### config.mk
export PLATFORM = asap7
export DESIGN_NAME = spi_bridge_sync
export DESIGN_NICKNAME = d
export VERILOG_FILES = /design/src/rtl/spi_pkg.sv /design/src/rtl/spi_sync_edge.sv /design/src/rtl/spi_bridge_sync.sv
export SDC_FILE = /design/constraint.sdc
export NUM_CORES = 1
export LEC_CHECK = 0
export BUFFER_PORTS_ARGS = -buffer_cell BUFx2_ASAP7_75t_R
export CAP_MARGIN = 20
export CORE_MARGIN = 3
export CORE_UTILIZATION = 30
export CORNER = WC
export CTS_BUF_LIST = BUFx4_ASAP7_75t_R
export DETAILED_ROUTE_END_ITERATION = 16
export PLACE_DENSITY_LB_ADDON = 0.12
export SLEW_MARGIN = 20
export SYNTH_ARGS = -nofsm -noshare
export SYNTH_HDL_FRONTEND = slang
export SYNTH_SLANG_ARGS = --single-unit
### constraint.sdc
# times in ps, capacitances in fF
create_clock -name clk -period 790 [get_ports clk]
set_input_delay 158 -clock clk [delete_from_list [all_inputs] [get_ports clk]]
set_output_delay 158 -clock clk [all_outputs]
set_load 2 [all_outputs]
### src/rtl/spi_pkg.sv
// Shared types and constants for the clk-domain SPI slave bridge.
// Modes are encoded as {cpol, cpha} pairs.
package spi_pkg;

   typedef enum logic [1:0] {
      IDLE = 2'd0,
      CMD  = 2'd1,
      DATA = 2'd2
   } state_t;

   typedef struct packed {
      logic cpol;
      logic cpha;
   } spi_mode_t;

   localparam spi_mode_t MODE0 = '{cpol: 1'b0, cpha: 1'b0};
   localparam spi_mode_t MODE1 = '{cpol: 1'b0, cpha: 1'b1};
   localparam spi_mode_t MODE2 = '{cpol: 1'b1, cpha: 1'b0};
   localparam spi_mode_t MODE3 = '{cpol: 1'b1, cpha: 1'b1};

   // The read/write flag is the MSB of the command word.
   localparam int RW_BIT_FROM_MSB = 0;

   function automatic int rw_bit(input int data_w);
      return data_w - 1 - RW_BIT_FROM_MSB;
   endfunction

endpackage

### src/rtl/spi_sync_edge.sv
// Oversamples the asynchronous SPI pins into clk and turns sclk transitions
// into one-cycle sample/shift strobes plus chip-select edge strobes.
module spi_sync_edge #(
   parameter int SYNC_STAGES = 2,
   parameter bit CPOL        = 1'b0,
   parameter bit CPHA        = 1'b0
) (
   input  logic clk,
   input  logic rst,
   input  logic sclk,
   input  logic cs_n,
   input  logic mosi,
   output logic mosi_s,
   output logic sample_edge,
   output logic shift_edge,
   output logic cs_fall,
   output logic cs_rise
);
   import spi_pkg::*;

   logic [SYNC_STAGES-1:0] sclk_sr;
   logic [SYNC_STAGES-1:0] cs_sr;
   logic [SYNC_STAGES-1:0] mosi_sr;
   logic                   sclk_d;
   logic                   cs_d;
   logic [SYNC_STAGES:0]   flush_sr;
   logic                   armed;
   logic                   sclk_s;
   logic                   cs_n_s;
   logic                   leading;
   logic                   trailing;

   always_ff @(posedge clk) begin
      if (rst) begin
         sclk_sr  <= {SYNC_STAGES{CPOL}};
         cs_sr    <= '1;
         mosi_sr  <= '0;
         sclk_d   <= CPOL;
         cs_d     <= 1'b1;
         flush_sr <= '0;
         armed    <= 1'b0;
      end else begin
         sclk_sr  <= {sclk_sr[SYNC_STAGES-2:0], sclk};
         cs_sr    <= {cs_sr[SYNC_STAGES-2:0], cs_n};
         mosi_sr  <= {mosi_sr[SYNC_STAGES-2:0], mosi};
         sclk_d   <= sclk_s;
         cs_d     <= cs_n_s;
         flush_sr <= {flush_sr[SYNC_STAGES-1:0], 1'b1};
         // A frame may only start once cs_n has really been seen high after reset;
         // the idle values preloaded into the chain do not count.
         if (flush_sr[SYNC_STAGES] && cs_d && cs_n_s) armed <= 1'b1;
      end
   end

   assign sclk_s      = sclk_sr[SYNC_STAGES-1];
   assign cs_n_s      = cs_sr[SYNC_STAGES-1];
   assign mosi_s      = mosi_sr[SYNC_STAGES-1];

   assign leading     = (sclk_d == CPOL) && (sclk_s != CPOL);
   assign trailing    = (sclk_d != CPOL) && (sclk_s == CPOL);
   assign sample_edge = CPHA ? trailing : leading;
   assign shift_edge  = CPHA ? leading  : trailing;

   assign cs_fall     = armed && cs_d && !cs_n_s;
   assign cs_rise     = !cs_d && cs_n_s;

endmodule

### src/rtl/spi_bridge_sync.sv
// SPI slave to register-file bridge: command word (rw + address) followed by
// a burst of data words with address auto-increment, all in the clk domain.
module spi_bridge_sync #(
   parameter int unsigned DATA_W      = 8,
   parameter int unsigned ADDR_W      = 6,
   parameter bit          CPOL        = 1'b0,
   parameter bit          CPHA        = 1'b0,
   parameter int          SYNC_STAGES = 2
) (
   input  logic              clk,
   input  logic              rst,
   input  logic              sclk,
   input  logic              cs_n,
   input  logic              mosi,
   output logic              miso,
   output logic              miso_oe,
   output logic              cmd_valid,
   output logic              cmd_rw,
   output logic [ADDR_W-1:0] reg_addr,
   output logic              wr_valid,
   output logic [DATA_W-1:0] wr_data,
   output logic              rd_req,
   input  logic [DATA_W-1:0] rd_data
);
   import spi_pkg::*;

   localparam int CNT_W  = $clog2(DATA_W);
   localparam int RW_BIT = rw_bit(DATA_W);

   state_t             state_q;
   state_t             state_d;
   logic [CNT_W-1:0]   bit_cnt;
   logic [DATA_W-2:0]  rx_sh;
   logic [DATA_W-1:0]  tx_sh;
   logic [DATA_W-1:0]  rx_word;
   logic               last_bit;
   logic               frame_clr;
   logic               sample_ok;
   logic               shift_ok;
   logic               mosi_s;
   logic               sample_edge;
   logic               shift_edge;
   logic               cs_fall;
   logic               cs_rise;

   spi_sync_edge #(
      .SYNC_STAGES (SYNC_STAGES),
      .CPOL        (CPOL),
      .CPHA        (CPHA)
   ) u_sync_edge (
      .clk         (clk),
      .rst         (rst),
      .sclk        (sclk),
      .cs_n        (cs_n),
      .mosi        (mosi),
      .mosi_s      (mosi_s),
      .sample_edge (sample_edge),
      .shift_edge  (shift_edge),
      .cs_fall     (cs_fall),
      .cs_rise     (cs_rise)
   );

   assign rx_word  = {rx_sh, mosi_s};
   assign last_bit = (bit_cnt == CNT_W'(DATA_W - 1));

   always_ff @(posedge clk) begin
      if (rst) state_q <= IDLE;
      else     state_q <= state_d;
   end

   always_comb begin
      // NOTE: every signal written here gets a default first, so no path infers a latch.
      state_d   = state_q;
      frame_clr = 1'b0;
      sample_ok = 1'b0;
      shift_ok  = 1'b0;
      unique case (state_q)
         IDLE: begin
            if (cs_fall) begin
               state_d   = CMD;
               frame_clr = 1'b1;
            end
         end
         CMD: begin
            // cs_n rising beats a coincident sample edge.
            if (cs_rise) begin
               state_d   = IDLE;
               frame_clr = 1'b1;
            end else if (sample_edge) begin
               sample_ok = 1'b1;
               if (last_bit) state_d = DATA;
            end
         end
         DATA: begin
            if (cs_rise) begin
               state_d   = IDLE;
               frame_clr = 1'b1;
            end else begin
               sample_ok = sample_edge;
               // The shift edge right after a word boundary only presents the freshly loaded MSB.
               shift_ok  = shift_edge && cmd_rw && (bit_cnt != '0);
            end
         end
         default: state_d = IDLE;
      endcase
   end

   always_ff @(posedge clk) begin
      if (rst) begin
         bit_cnt   <= '0;
         rx_sh     <= '0;
         tx_sh     <= '0;
         cmd_valid <= 1'b0;
         cmd_rw    <= 1'b0;
         reg_addr  <= '0;
         wr_valid  <= 1'b0;
         wr_data   <= '0;
         rd_req    <= 1'b0;
      end else begin
         // NOTE: sequential state uses non-blocking assignments so every register samples pre-edge values.
         cmd_valid <= 1'b0;
         wr_valid  <= 1'b0;
         rd_req    <= 1'b0;
         if (wr_valid) reg_addr <= reg_addr + ADDR_W'(1);
         if (rd_req)   tx_sh    <= rd_data;
         if (frame_clr) begin
            bit_cnt <= '0;
            rx_sh   <= '0;
            tx_sh   <= '0;
         end else if (sample_ok) begin
            rx_sh   <= rx_word[DATA_W-2:0];
            bit_cnt <= last_bit ? '0 : bit_cnt + CNT_W'(1);
            if (last_bit) begin
               if (state_q == CMD) begin
                  cmd_valid <= 1'b1;
                  cmd_rw    <= rx_word[RW_BIT];
                  reg_addr  <= rx_word[ADDR_W-1:0];
                  rd_req    <= rx_word[RW_BIT];
               end else if (cmd_rw) begin
                  reg_addr  <= reg_addr + ADDR_W'(1);
                  rd_req    <= 1'b1;
               end else begin
                  wr_valid  <= 1'b1;
                  wr_data   <= rx_word;
               end
            end
         end else if (shift_ok) begin
            tx_sh <= {tx_sh[DATA_W-2:0], 1'b0};
         end
      end
   end

   assign miso_oe = (state_q == DATA) && cmd_rw;
   assign miso    = miso_oe && tx_sh[DATA_W-1];

endmodule

### asap7_excerpts/config.mk
# Excerpt of asap7/config.mk
# The design's config.mk overrides what is set with ?=.
export DONT_USE_CELLS          = *x1p*_ASAP7* *xp*_ASAP7*
export DONT_USE_CELLS          += SDF* ICG*
export PLACE_DENSITY ?= 0.60
export MIN_ROUTING_LAYER       ?= M2
export MIN_CLK_ROUTING_LAYER   ?= M4
export MAX_ROUTING_LAYER       ?= M7
### asap7_excerpts/tech.lef
# Excerpt of asap7/lef/asap7_tech_1x_201209.lef
LAYER M1
  TYPE ROUTING ;
  DIRECTION VERTICAL ;
  PITCH 0.036 ;
  WIDTH 0.018 ;
END M1
LAYER M2
  TYPE ROUTING ;
  DIRECTION HORIZONTAL ;
  WIDTH 0.018 ;
  PITCH 0.045 0.036 ;
END M2
LAYER M3
  TYPE ROUTING ;
  DIRECTION VERTICAL ;
  PITCH 0.036 ;
  WIDTH 0.018 ;
END M3
LAYER M4
  TYPE ROUTING ;
  DIRECTION HORIZONTAL ;
  PITCH 0.048 ;
  WIDTH 0.024 ;
END M4
LAYER M5
  TYPE ROUTING ;
  DIRECTION VERTICAL ;
  PITCH 0.048 ;
  WIDTH 0.024 ;
END M5
LAYER M6
  TYPE ROUTING ;
  DIRECTION HORIZONTAL ;
  PITCH 0.064 ;
  WIDTH 0.032 ;
END M6
LAYER M7
  TYPE ROUTING ;
  DIRECTION VERTICAL ;
  PITCH 0.064 ;
  WIDTH 0.032 ;
  TYPE ROUTING ;
  DIRECTION VERTICAL ;
END M7
# Excerpt of asap7/lef/asap7sc7p5t_28_R_1x_220121a.lef
SITE asap7sc7p5t
  CLASS CORE ;
  SIZE 0.054 BY 0.270 ;
END asap7sc7p5t
### asap7_excerpts/setRC.tcl
# Excerpt of asap7/setRC.tcl
# Resistance in kohm and capacitance in fF, per um of wire. Final timing uses extracted values instead.
set_layer_rc -layer M2 -resistance 4.62311E-02 -capacitance 1.84542E-01
set_layer_rc -layer M3 -resistance 3.63251E-02 -capacitance 1.53955E-01
set_layer_rc -layer M4 -resistance 2.03083E-02 -capacitance 1.89434E-01
set_layer_rc -layer M5 -resistance 1.93005E-02 -capacitance 1.71593E-01
set_layer_rc -layer M6 -resistance 1.18619E-02 -capacitance 1.76146E-01
set_layer_rc -layer M7 -resistance 1.25311E-02 -capacitance 1.47030E-01
set_wire_rc -signal -resistance 3.23151E-02 -capacitance 1.73323E-01
set_wire_rc -clock -resistance 5.13971E-02 -capacitance 1.44549E-01
### asap7_excerpts/cells.lib
/* Excerpt of the cell library that the flow read, with its values unchanged. It holds, for a
   selection of cell families, the type with the most total area after synthesis (run 1). It also
   covers part of the worst setup path after synthesis (run 1). Some of that path's arcs have their
   delay table, with only the index points near the path's slews and loads. Where several tables fit
   an arc's edges, the slowest sets its delay; tables that set no delay on this path are left out.
   Units and nominal conditions, the same in each file, are given once. Other cells, attributes and
   tables are omitted. */
/* asap7/lib/NLDM/asap7sc7p5t_AO_RVT_SS_nldm_211120.lib.gz */
library (asap7sc7p5t_AO_RVT_SS_nldm_211120) {
  delay_model : table_lookup;
  capacitive_load_unit (1,ff);
  leakage_power_unit : "1pW";
  time_unit : "1ps";
  voltage_unit : "1V";
  nom_temperature : 100;
  nom_voltage : 0.63;
  operating_conditions (PVT_0P63V_100C) {
    process : 1;
    temperature : 100;
    voltage : 0.63;
  }
  lu_table_template (delay_template_7x7_x1) {
    variable_1 : input_net_transition;
    variable_2 : total_output_net_capacitance;
  }
  cell (AO221x1_ASAP7_75t_R) {
    area : 0.1458;
    pin (Y) {
      direction : output;
      function : "(A1 * A2) + (B1 * B2) + (C)";
      timing () {
        related_pin : "A2";
        timing_sense : positive_unate;
        timing_type : combinational;
        when : "(A1 * B1 * !B2 * !C)";
        cell_fall (delay_template_7x7_x1) {
          index_1 ("20, 40");
          index_2 ("0.72, 1.44");
          values ( \
            "48.1024, 53.6493", \
            "52.0013, 57.5661" \
          );
        }
      }
    }
    pin (A1) {
      direction : input;
      capacitance : 0.437155;
    }
    pin (A2) {
      direction : input;
      capacitance : 0.404668;
    }
    pin (B1) {
      direction : input;
      capacitance : 0.483656;
    }
    pin (B2) {
      direction : input;
      capacitance : 0.451061;
    }
    pin (C) {
      direction : input;
      capacitance : 0.447895;
    }
  }
}
/* asap7/lib/NLDM/asap7sc7p5t_INVBUF_RVT_SS_nldm_220122.lib.gz */
library (asap7sc7p5t_INVBUF_RVT_SS_nldm_211120) {
  lu_table_template (delay_template_7x7_x1) {
    variable_1 : input_net_transition;
    variable_2 : total_output_net_capacitance;
  }
  cell (BUFx2_ASAP7_75t_R) {
    area : 0.0729;
    leakage_power () {
      value : 1885.9;
    }
    pin (Y) {
      direction : output;
      function : "A";
    }
    pin (A) {
      direction : input;
      capacitance : 0.5065;
    }
  }
  cell (BUFx6f_ASAP7_75t_R) {
    area : 0.1458;
    pin (Y) {
      direction : output;
      function : "A";
      timing () {
        related_pin : "A";
        timing_sense : positive_unate;
        timing_type : combinational;
        cell_fall (delay_template_7x7_x1) {
          index_1 ("10, 20, 40, 80");
          index_2 ("2.88, 5.76, 11.52");
          values ( \
            "25.3251, 28.6431, 34.2268", \
            "28.8082, 32.1925, 37.8381", \
            "35.6888, 39.0962, 44.7122", \
            "45.8207, 49.4843, 55.4354" \
          );
        }
      }
    }
    pin (A) {
      direction : input;
      capacitance : 1.11924;
    }
  }
}
/* asap7/lib/NLDM/asap7sc7p5t_OA_RVT_SS_nldm_211120.lib.gz */
library (asap7sc7p5t_OA_RVT_SS_nldm_211120) {
  cell (OA211x2_ASAP7_75t_R) {
    area : 0.11664;
    leakage_power () {
      value : 2244.72;
    }
    pin (Y) {
      direction : output;
      function : "(A1 * B * C) + (A2 * B * C)";
    }
    pin (A1) {
      direction : input;
      capacitance : 0.452518;
    }
    pin (A2) {
      direction : input;
      capacitance : 0.481403;
    }
    pin (B) {
      direction : input;
      capacitance : 0.364942;
    }
    pin (C) {
      direction : input;
      capacitance : 0.375156;
    }
  }
}
/* asap7/lib/NLDM/asap7sc7p5t_SEQ_RVT_SS_nldm_220123.lib */
library (asap7sc7p5t_SEQ_RVT_SS_nldm_220123) {
  lu_table_template (delay_template_7x7) {
    variable_1 : input_net_transition;
    variable_2 : total_output_net_capacitance;
  }
  cell (DFFHQNx1_ASAP7_75t_R) {
    area : 0.2916;
    leakage_power () {
      value : 3148.24;
    }
    pin (QN) {
      direction : output;
      function : "IQN";
      timing () {
        related_pin : "CLK";
        timing_sense : non_unate;
        timing_type : rising_edge;
        cell_fall (delay_template_7x7) {
          index_1 ("5, 10");
          index_2 ("1.44, 2.88");
          values ( \
            "77.2515, 90.3294", \
            "79.0601, 92.1511" \
          );
        }
      }
    }
    pin (CLK) {
      direction : input;
      capacitance : 0.446638;
    }
    pin (D) {
      direction : input;
      capacitance : 0.524726;
    }
    ff (IQN,IQNN) {
      clocked_on : "CLK";
      next_state : "!D";
    }
  }
}
/* asap7/lib/NLDM/asap7sc7p5t_SIMPLE_RVT_SS_nldm_211120.lib.gz */
library (asap7sc7p5t_SIMPLE_RVT_SS_nldm_211120) {
  lu_table_template (delay_template_7x7_x1) {
    variable_1 : input_net_transition;
    variable_2 : total_output_net_capacitance;
  }
  cell (AND2x2_ASAP7_75t_R) {
    area : 0.08748;
    leakage_power () {
      value : 2258.46;
    }
    pin (Y) {
      direction : output;
      function : "(A * B)";
    }
    pin (A) {
      direction : input;
      capacitance : 0.447496;
    }
    pin (B) {
      direction : input;
      capacitance : 0.490388;
    }
  }
  cell (NAND2x1_ASAP7_75t_R) {
    area : 0.08748;
    leakage_power () {
      value : 1019.9;
    }
    pin (Y) {
      direction : output;
      function : "(!A) + (!B)";
    }
    pin (A) {
      direction : input;
      capacitance : 0.924899;
    }
    pin (B) {
      direction : input;
      capacitance : 0.924444;
    }
  }
  cell (XOR2x2_ASAP7_75t_R) {
    area : 0.16038;
    pin (Y) {
      direction : output;
      function : "(A * !B) + (!A * B)";
      timing () {
        related_pin : "B";
        timing_sense : negative_unate;
        timing_type : combinational;
        when : "A";
        cell_rise (delay_template_7x7_x1) {
          index_1 ("10, 20");
          index_2 ("1.44, 2.88, 5.76");
          values ( \
            "49.7618, 55.7399, 66.0487", \
            "53.2917, 59.2748, 69.5745" \
          );
        }
      }
    }
    pin (A) {
      direction : input;
      capacitance : 0.847255;
    }
    pin (B) {
      direction : input;
      capacitance : 0.901156;
    }
  }
}
---- The excerpt's cells in the synthesized netlist (run 1) ----
instances and area
  cell              number  total area (µm²)
  DFFHQNx1          50      14.580
  OA211x2           24      2.799
  NAND2x1           26      2.274
  BUFx2             27      1.968
  AND2x2            20      1.750
  BUFx6f            6       0.875
  XOR2x2            3       0.481
  AO221x1           1       0.146
  other types (27)  122     11.139
  all cells         279     36.013

---- Slew, load and delay along the worst setup path after synthesis (run 1) ----
OpenSTA, ideal clock, no wires.
launch
  path type ............................... register to register
  launch clock arrival .................... 0.0 ps
arc by arc
  cell      arc      transitions  slew at the input (ps)  load (fF)  arc delay (ps)  output arrival (ps)
  DFFHQNx1  CLK->QN  rise->fall   0.0                     2.17       82.1            82.1
  BUFx12f   A->Y     fall->fall   47.7                    7.00       38.6            120.7
  XOR2x2    B->Y     fall->rise   15.1                    5.60       67.2            188.0
  INVx4     A->Y     rise->fall   48.0                    5.66       24.4            212.4
  OR4x1     A->Y     fall->fall   25.4                    2.38       66.6            278.9
  AO221x1   A2->Y    fall->fall   39.2                    0.36       49.1            328.0
  OA211x2   B->Y     fall->fall   16.5                    1.12       55.0            383.1
  BUFx6f    A->Y     fall->fall   22.9                    0.52       27.0            410.1
end of the path
  data arrival time ....................... 410.1 ps
  data required time ...................... 782.1 ps
  slack ................................... 372.0 ps

==> results of run 1 <==
-- flip-flops by register name, summed over array words and instances (netlist names), 2 cells and up --
register	flops
u_sync_edge.sclk_sr	2
reg_addr	6
u_sync_edge.flush_sr	3
bit_cnt	3
wr_data	8
tx_sh	8
u_sync_edge.mosi_sr	2
rx_sh	7
state_q	2
u_sync_edge.cs_sr	2
-- kinds of logic (layout without fill, tap and decap cells) --
kind of cell / Yosys count / in the layout / synth area share
AO/OA/AOI/OAI: 61 / 61 / 0.2028
XOR/XNOR: 7 / 7 / 0.03117
buffers and inverters: 76 / 81 / 0.1462
flip-flops: 50 / 50 / 0.4049
AND/OR/NAND/NOR: 85 / 85 / 0.2150
-- cell usage in the layout (no fill, tap or decap), drive strengths merged, types with 2 or more instances in the layout --
cell and n:
DFFHQN 50, INV 42, BUF 39, NAND2 26, OA211 24, AND2 20, OR3 16, AO32 8
NOR2 7, AO21 7, OAI21 7, AND3 6, AND4 4, OA21 4, XNOR2 4, XOR2 3
OR2 3, AOI21 3, AO22 2, AND5 2
-- report_power, final --
part	switching [mW]	internal [mW]	leakage (nW)
clock	0.0196	0.0117	12.4
combinational	0.00197	0.00135	376
sequential	0.000493	0.0590	130
total	0.0221	0.0721	518
-- through the flow --
step,power (mW),instances,area [um^2],setup WS [ps],util
CTS,0.09561,362,38.16,255.9,0.3322
finish,0.09467,362,38.16,263.7,0.3322
global route,0.09721,362,38.16,243.5,0.3322
floorplan,0.06495,279,36.01,372.0,-
detailed placement,0.06599,354,37.38,322.3,0.3255
global placement,0.06599,354,37.38,327.6,0.3255
-- cell type report --
cell class,instances,area (um^2),area share
flip-flops and latches,50,14.58,0.3821
well taps,78,2.274,0.05961
clock buffers,6,0.6124,0.01605
inverters,40,1.954,0.05120
repair buffers,33,2.406,0.06305
multi-input cells,153,16.17,0.4238
clock inverters,2,0.1604,0.004203
-- worst max path at each step --
stage | start | to | slack [ps] | cells past startpoint
after floorplan | state_q[1]$_SDFFE_PP0P_ | reg_addr[0]$_SDFF_PP0_ | 372 | 7
after global routing | rd_req$_SDFF_PP0_ | rd_req | 244 | 2
final | state_q[1]$_SDFFE_PP0P_ | miso | 264 | 4
after CTS | rd_req$_SDFF_PP0_ | rd_req | 256 | 2
after detailed placement | rst | reg_addr[4]$_SDFF_PP0_ | 322 | 4
after global placement | rst | reg_addr[4]$_SDFF_PP0_ | 328 | 4
-- worst reg2reg max path: cells and delay by family, from the launching register on --
family          cells  stage delay [ps]
compound gates      1               79
xor+xnor            1               92
simple gates        1              138
flops               1              133
-- layer usage --
layer,GRT usage,up-vias,part of all wire
M7,0,-,0
M6,0,0,0
M5,0.008311,0,0.035
M4,0.01555,22,0.074
M3,0.05277,63,0.45
M2,0.06677,1194,0.43
M1,-,917,-
==> impl_results.md, run 1 <==
* Maximum fanout along the worst path at 8
* R2r setup slk at approximately 330 ps
* Leading area contributor after synthesis: DFFHQNx1
* Slew HR at 0.3212
* RSZ-0062 raised after global routing: false
* Leak at 518.4 nW
* Worst-margin pin slew at 217.2 ps
* Drt total wl at 691 um
* GR Util All Layers at 0.02932
* Ys async rst share at 0
* Post_cts resized at 0
* H-tree depth at 2
* CTS tree: built
* Max-cap viol count at 0
* Die X at ~17 um
* Hold Path Depth at 1
* Top-area cell type share of the netlist area at 0.4049
* Setup crit end kind: primary output
* Most area-consuming cells after synthesis: DFFHQNx1 (40%), OA211x2 (7.8%), NAND2x1 (6.3%)
* Top cells by count, synth: DFFHQNx1 (50), INVx1 (37), BUFx2 (27)
* Post-layout nets at slightly below 300
* Initial drt markers at 74
* Initial core utilization at 0.3135
* Critical path data required time at 632 ps
* Row cnt at 39
* Vias in the first global route at about 2.0k
* Clock Sinks at 50
* CP max stage delay at 133 ps
* Fin Hold WS at 67.02 ps
* Hold Fails Final Rpt at 0
* M3 routed WL at 314 um
* Largest net degree at the start of global routing at 24
* GPL Wtd Cong at between 0.5 and 0.6
* FF-to-FF path depth at 3
* Clock Tree Buf Depth at 2
* Ant. Diodes at 0
* Final min period at approximately 530 ps
* VDD IR-drop max at 0.9413 mV
* WL per Instance at 1.909 um
* Routed Antenna Nets at 0
* Full die area at 287.5 um^2
* Syn Nets at 292
* Peak Freq at approximately 1900 MHz
* Synthesis Warnings at 1
* Clk slew on worst S/H paths at 43 ps
* Buffers on Ports at 32
* Most frequent cell after synthesis: DFFHQNx1
* First-pass DRT Iterations at 3
* M4 WL at 51 um
* Crit Reg-Reg Startpoint: state_q[1]$_SDFFE_PP0P_
* Share of cells above drive strength 1 at 0.3697
* Fillcell total at 555
* Via count at 2,196
* Mean number of vias per cell at 6.066
* Mapped Area at 36.01 um^2
* M2 wire length at 300 um
* Final setup viols at 0
* Area delta synth->final at 5.950%
* Hold Crit Start: u_sync_edge.cs_sr[0]$_SDFF_PP1_
* RR Endpoint: wr_data[0]$_SDFFE_PP0P_
* First-pass GRT wire length at ~1100 um
* DPL Wire Length at 522.8 um
* Root buffer cell: BUFx4
* Synth Register Bits at 50
* Startpoint types: flip-flop
* WHS Endpoint: u_sync_edge.cs_sr[1]$_SDFF_PP1_
* Seq/Total Area, Yosys at 0.4049
* Clock Skew at around 6.5 ps
* Die height at 16.96 um
* Synth cell types at 35
* TritonCTS Buffers at 5
* Total grt overflow at 0
* Kind of cell adding the most delay to the critical path: flip-flops
* CP max stage cell: DFFHQNx1
* WP data arrival at 368 ps
* Avg Cell Area, Syn at 0.1291 um^2
* Boundary pin count at 33
* Status: completed
* Post-CTS setup buffers at 0
* Pwr Density at between 2000 and 2500 nW/um^2
* Worst Path Buf+Inv at 2
* CTS Hold Bufs at 0
* Setup_tns at 0 ps
* CP Cell Sequence: INVx5 > AND3x1 > AND2x2 > BUFx2
* Core box area at about 110 um^2
* Final period util at 0.6662
* Syn Inst Count at about 280
* Remaining DRCs at 0
* Synth Flop Type: DFFHQNx1
* Tightest Hold Check Type: reg2reg
* Slew Viols, Final at 0
* CP Class: reg2out
* Clock insertion delay at the later pin of the skew report at roughly 85 ps
Power figures use the tool's default switching activity.
==> run 2: changes to the inputs <==
--- a/config.mk
+++ b/config.mk
@@ -5,6 +5,7 @@
 export SDC_FILE = /design/constraint.sdc
 export NUM_CORES = 1
 export LEC_CHECK = 0
+export ABC_AREA = 1
 export BUFFER_PORTS_ARGS = -buffer_cell BUFx2_ASAP7_75t_R
 export CAP_MARGIN = 20
 export CORE_MARGIN = 3
==> constraint.sdc (replaced) <==
# times in ps, capacitances in fF
create_clock -name clk -period 550 [get_ports clk]
set_input_delay 110 -clock clk [delete_from_list [all_inputs] [get_ports clk]]
set_output_delay 110 -clock clk [all_outputs]
set_load 2 [all_outputs]
==> impl_results.md, run 2 <==
* Vias in the first global route at 2,285 (+12%)
* Synth cell types at 26 (-26%)
* Max-cap viol count at 0 (unchanged)
* H-tree depth at 2 (unchanged)
* Mean number of vias per cell at 5.543 (-8.6%)
* Clock Skew at 5.278 ps (-1.183 ps)
* Total grt overflow at 0 (unchanged)
* Initial drt markers at 48 (-35%)
* R2r setup slk at 115 ps (-214 ps)
* Ys async rst share at 0 (unchanged)
* Ant. Diodes at 0 (unchanged)
* Fillcell total at 603 (+8.6%)
* RSZ-0062 raised after global routing: false
* WL per Instance at 1.768 um (-7.4%)
* Die height at 17.06 um (+0.58%)
* First-pass GRT wire length at 1155 um (+6.8%)
* Avg Cell Area, Syn at 0.1282 um^2 (-0.67%)
* Setup crit end kind: primary output
* Fin Hold WS at 50.86 ps (-16.16 ps)
* Final setup viols at 0 (unchanged)
* Post_cts resized at 0 (unchanged)
* WP data arrival at 343 ps (-26 ps)
* Area delta synth->final at 13.04%
* Syn Nets at 299 (+2.4%)
* TritonCTS Buffers at 5 (unchanged)
* Slew HR at 0.3201 (-0.001184)
* Routed Antenna Nets at 0 (unchanged)
* Final period util at 0.8230
* Synth Flop Type: DFFHQNx1
* Post-CTS setup buffers at 0 (unchanged)
* Seq/Total Area, Yosys at 0.3976 (-0.007244)
* Multi-input logic area at 19.49 um^2 (+21%)
* GPL Wtd Cong at 0.5019 (-2.0%)
* Critical path data required time at 440 ps (-192 ps)
* Slew Viols, Final at 0 (unchanged)
* Final min period at 452.7 ps
* CTS Hold Bufs at 0 (unchanged)
* Via count at 2,217 (+0.96%)
* Maximum fanout along the worst path at 17 (+9)
* Share of cells above drive strength 1 at 0.2500 (-0.1197)
* Status: completed
* Clock Tree Buf Depth at 2 (unchanged)
* Total Power at 0.1331 mW (+41%)
* Remaining DRCs at 0 (unchanged)
* GR Util All Layers at 0.03063 (+0.001312)
* Most frequent cells in the layout: DFFHQNx1 (50), NOR2x1 (46), INVx1 (37), AOI21x1 (37), BUFx2 (34)
* Startpoint types: flip-flop
* Synthesis Warnings at 1 (unchanged)
* Core box area at 119.0 um^2 (+3.6%)
* Mapped Area at 36.67 um^2 (+1.8%)
* Boundary pin count at 33 (unchanged)
* CTS tree: built
* Most area-consuming cells after synthesis: DFFHQNx1 (40%), AOI21x1 (12%), NOR2x1 (11%)
* Regs by FF count: tx_sh (8), wr_data (8), rx_sh (7)
* First-pass DRT Iterations at 2 (-1)
* Syn Inst Count at 286 (+2.5%)
* Synth Register Bits at 50 (unchanged)
* Drt total wl at 707 um (+2.3%)
* Top-area cell type share of the netlist area at 0.3976 (-0.007244)
* Commonest non-fill, non-tap cell in the layout: DFFHQNx1
* Die X at 17.06 um (+0.58%)
* Design area at 41.45 um^2 (+8.6%)
* VDD IR-drop max at 1.193 mV (+27%)
* Clock insertion delay at the later pin of the skew report at 84 ps (about the same)
* Most frequent cell after synthesis: DFFHQNx1
* Setup_tns at 0 ps (unchanged)
* DPL Wire Length at 558.3 um (+6.8%)
* Peak Freq at 2209 MHz
* CP Class: reg2out
* Largest net degree at the start of global routing at 22 (-8.3%)
* Post-layout nets at 332 (+12%)
* Leading area contributor after synthesis: DFFHQNx1
* Clk slew on worst S/H paths at 42 ps (about the same)
* Tightest Hold Check Type: in2reg
* Buffers on Ports at 32 (unchanged)
* Initial core utilization at 0.3082 (-0.005323)
* Clock Sinks at 50 (unchanged)
* Post-DP Area at 40.74 um^2 (+9.0%)
* Top cells by count, synth: DFFHQNx1 (50), NOR2x1 (46), AOI21x1 (37), INVx1 (37), NAND2x1 (24)
* Root buffer cell: BUFx4
* Leak at 532.7 nW (+2.8%)
* Full die area at 290.9 um^2 (+1.2%)
* Row cnt at 40 (+2.6%)
* Sequential Area at 14.58 um^2 (unchanged)
* Hold Fails Final Rpt at 0 (unchanged)
* Worst-margin pin slew at 217.6 ps (+0.3790 ps)
* Pwr Density at 3210 nW/um^2 (+29%)
## run 2: per-stage QoR
step / setup slack (ps) / std cells / utilization
detailed placement: 119.8 / 392 / 0.3424
global route: 76.46 / 400 / 0.3484
floorplan: 140.0 / 286 / -
CTS: 91.38 / 400 / 0.3484
global placement: 121.3 / 392 / 0.3424
finish: 97.33 / 400 / 0.3484
## run 2: critical path: stages, from the launching register on
cell and delay, ps:
DFFHQNx1 80, INVx1 102, BUFx2 71
## run 2: cell type report
cell class / count / area share
inverters: 41 / 0.04467
well taps: 80 / 0.05628
clock buffers: 5 / 0.01231
flip-flops and latches: 50 / 0.3517
repair buffers: 34 / 0.05980
clock inverters: 3 / 0.004924
multi-input cells: 187 / 0.4703
## run 2: report_power, final
part           switching [mW]  leakage (nW)  internal (mW)
Clock                  0.0271          11.1         0.0144
Sequential           0.000563           130         0.0848
Combinational         0.00379           391        0.00194
## run 2: final timing paths
check	startpoint	to	depth (start not counted)
min reg2reg	u_sync_edge.cs_sr[0]$_SDFF_PP1_	u_sync_edge.cs_sr[1]$_SDFF_PP1_	1
max reg2reg	state_q[0]$_SDFFE_PP0P_	wr_data[7]$_SDFFE_PP0P_	6
max	rd_req$_SDFF_PP0_	rd_req	2
min	mosi	u_sync_edge.mosi_sr[0]$_SDFF_PP0_	2
## run 2: cell families after synthesis
family                    share of synthesized area
xor gates and xnor gates                    0.02624
AOI/OAI and AO/OA                            0.2143
buffers and inverters                       0.07078
DFF                                          0.3976
and+or+nand+nor                              0.2911
## run 2: per-layer routing
| layer | routed length, um | GRT usage | vias up | share of wire |
|---|---|---|---|---|
| M1 | - | - | 974 | - |
| M2 | 309 | 0.06705 | 1169 | 0.44 |
| M3 | 325 | 0.05867 | 52 | 0.46 |
| M4 | 43 | 0.01373 | 22 | 0.061 |
| M5 | 29 | 0.009387 | 0 | 0.041 |
| M6 | 0 | 0 | 0 | 0 |
| M7 | 0 | 0 | - | 0 |
==> run 3: changes to the inputs <==
==> constraint.sdc (replaced) <==
# times in ps, capacitances in fF
create_clock -name clk -period 430 [get_ports clk]
set_input_delay 86 -clock clk [delete_from_list [all_inputs] [get_ports clk]]
set_output_delay 86 -clock clk [all_outputs]
set_load 2 [all_outputs]
==> impl_results.md, run 3 (same netlist as run 2, synthesis figures left out) <==
* Die X at 17.06 um (unchanged)
* Pre-CTS setup slack at 20.35 ps (-99.47 ps)
* CP Class: reg2out
* Tightest Hold Check Type: in2reg
* Worst Path Buf+Inv at 2 (unchanged)
* Die height at 17.06 um (unchanged)
* WP data arrival at 323 ps (-19 ps)
* CTS Hold Bufs at 0 (unchanged)
* DPL Wire Length at 572.3 um (+2.5%)
* First-pass DRT Iterations at 2 (unchanged)
* H-tree depth at 2 (unchanged)
* Hold Fails Final Rpt at 0 (unchanged)
* Routed Antenna Nets at 0 (unchanged)
* Mean number of vias per cell at 5.726 (+3.3%)
* Initial core utilization at 0.3082 (unchanged)
* Full die area at 290.9 um^2 (unchanged)
* Area delta synth->final at 15.90%
* Final period util at 0.9516
* Setup crit end kind: primary output
* Largest net degree at the start of global routing at 20 (-9.1%)
* WL per Instance at 1.785 um (+0.96%)
* RSZ-0062 raised after global routing: false
* Clock insertion delay at the later pin of the skew report at 86 ps (+2 ps)
* Slew HR at 0.3789 (+0.05880)
* Clock Skew at 5.291 ps (+0.01257 ps)
* Max-cap viol count at 0 (unchanged)
* Worst setup margin at 20.82 ps (-76.51 ps)
* Kind of cell adding the most delay to the critical path: flip-flops
* Multi-input logic area at 19.49 um^2 (unchanged)
* Critical path data required time at 344 ps (-96 ps)
* GPL Wtd Cong at 0.4958 (-1.2%)
* Vias in the first global route at 2,375 (+3.9%)
* Initial drt markers at 23 (-52%)
* First-pass GRT wire length at 1173 um (+1.6%)
* CP max stage delay at 105 ps (+3 ps)
* Crit path depth at 4 (+2)
* Clk slew on worst S/H paths at 43 ps (about the same)
* Drt total wl at 737 um (+4.2%)
* Slew Viols, Final at 0 (unchanged)
* Root buffer cell: BUFx4
* Core box area at 119.0 um^2 (unchanged)
* Sequential Area at 14.58 um^2 (unchanged)
* Post-layout nets at 345 (+3.9%)
* Pwr Density at 4033 nW/um^2 (+26%)
* TritonCTS Buffers at 5 (unchanged)
* Post-DP Area at 41.54 um^2 (+2.0%)
* Fin Hold WS at 23.28 ps (-27.58 ps)
* CTS tree: built
* Row cnt at 40 (unchanged)
* VDD IR-drop max at 1.925 mV (+61%)
* Ant. Diodes at 0 (unchanged)
* Worst-margin pin slew at 198.8 ps (-18.82 ps)
* Fillcell total at 618 (+2.5%)
* Boundary pin count at 33 (unchanged)
* Design area at 42.50 um^2 (+2.5%)
* GR Util All Layers at 0.03176 (+0.001132)
* Status: completed
* Hold Path Depth at 2 (unchanged)
* Via count at 2,365 (+6.7%)
* Util after Layout at 0.3572 (+0.008823)
* Startpoint types: flip-flop
* Clock Tree Buf Depth at 2 (unchanged)
* Clock Sinks at 50 (unchanged)
* Buffers on Ports at 32 (unchanged)
* Remaining DRCs at 0 (unchanged)
* Final setup viols at 0 (unchanged)
* Leak at 564.1 nW (+5.9%)
* Total grt overflow at 0 (unchanged)
* Setup_tns at 0 ps (unchanged)
* FF-to-FF path depth at 4 (-2)
* Peak Freq at approximately 2400 MHz
* Most frequent cells in the layout: DFFHQNx1 (50), NOR2x1 (46), BUFx2 (42)
* Regs by FF count: tx_sh (8), wr_data (8), rx_sh (7)
* Share of cells above drive strength 1 at 0.2793 (+0.02928)
* Maximum fanout along the worst path at 3 (-14)
* CP Cell Sequence: INVx2 > NAND2x1 > NOR2x1 > BUFx2
* Final min period at 409.2 ps
* Commonest non-fill, non-tap cell in the layout: DFFHQNx1
* CP max stage cell: DFFHQNx1
run 3: cell count changes in the layout (fill, tap and decap cells not counted):
cell   previous run  this run
BUFx2            34        42
BUFx3             0         4
BUFx5             0         1
run 3: layer usage:
layer,GRT usage,wire (um)
M7,0,0
M6,0,0
M5,0.009801,29
M4,0.01414,45
M3,0.06299,352
M2,0.06710,310
run 3: final timing paths:
| path | startpoint | endpoint | slack, ps |
|---|---|---|---|
| worst max-delay path | state_q[1]$_SDFFE_PP0P_ | miso_oe | 21 |
| worst min-delay path | rst | u_sync_edge.armed$_SDFFE_PP0P_ | 23 |
| worst max register to register | state_q[1]$_SDFFE_PP0P_ | bit_cnt[2]$_SDFFE_PP0P_ | 26 |
| worst min register to register | u_sync_edge.cs_sr[0]$_SDFF_PP1_ | u_sync_edge.cs_sr[1]$_SDFF_PP1_ | 68 |
run 3: what timing repair did:
item / 4_1_cts / 5_1_grt
resized for setup: 0 / 1
endpoints found under the hold margin: 0 / 0
endpoints found under the setup margin: 0 / 5
setup buffers: 0 / 3
run 3: stage by stage:
step	power [mW]	cells
after global placement	0.1220	402
after CTS	0.1735	410
after global routing	0.1771	413
final	0.1714	413
after detailed placement	0.1220	402
after floorplan	0.1196	286
run 3: worst reg2reg max path, stage delays in order (launching register included):
cell and delay, ps:
DFFHQNx1 105, INVx2 30, OR5x1 100, NAND2x2 106, NOR3x1 57
run 3: final cells by class:
class,count,share of cell area
Multi-Input combinational cell,187,0.4587
Clock inverter,3,0.004803
Clock buffer,5,0.01201
Sequential cell,50,0.3431
Tap cell,80,0.05489
Inverter,41,0.04357
Timing Repair Buffer,47,0.08302
run 3: report_power, final:
part	internal, mW	leakage, nW	switching, mW	total, mW
clock	0.0185	11.1	0.0357	0.0542
sequential	0.108	130	0.000708	0.109
combinational	0.00266	423	0.00489	0.00797
total	0.130	564	0.0413	0.171
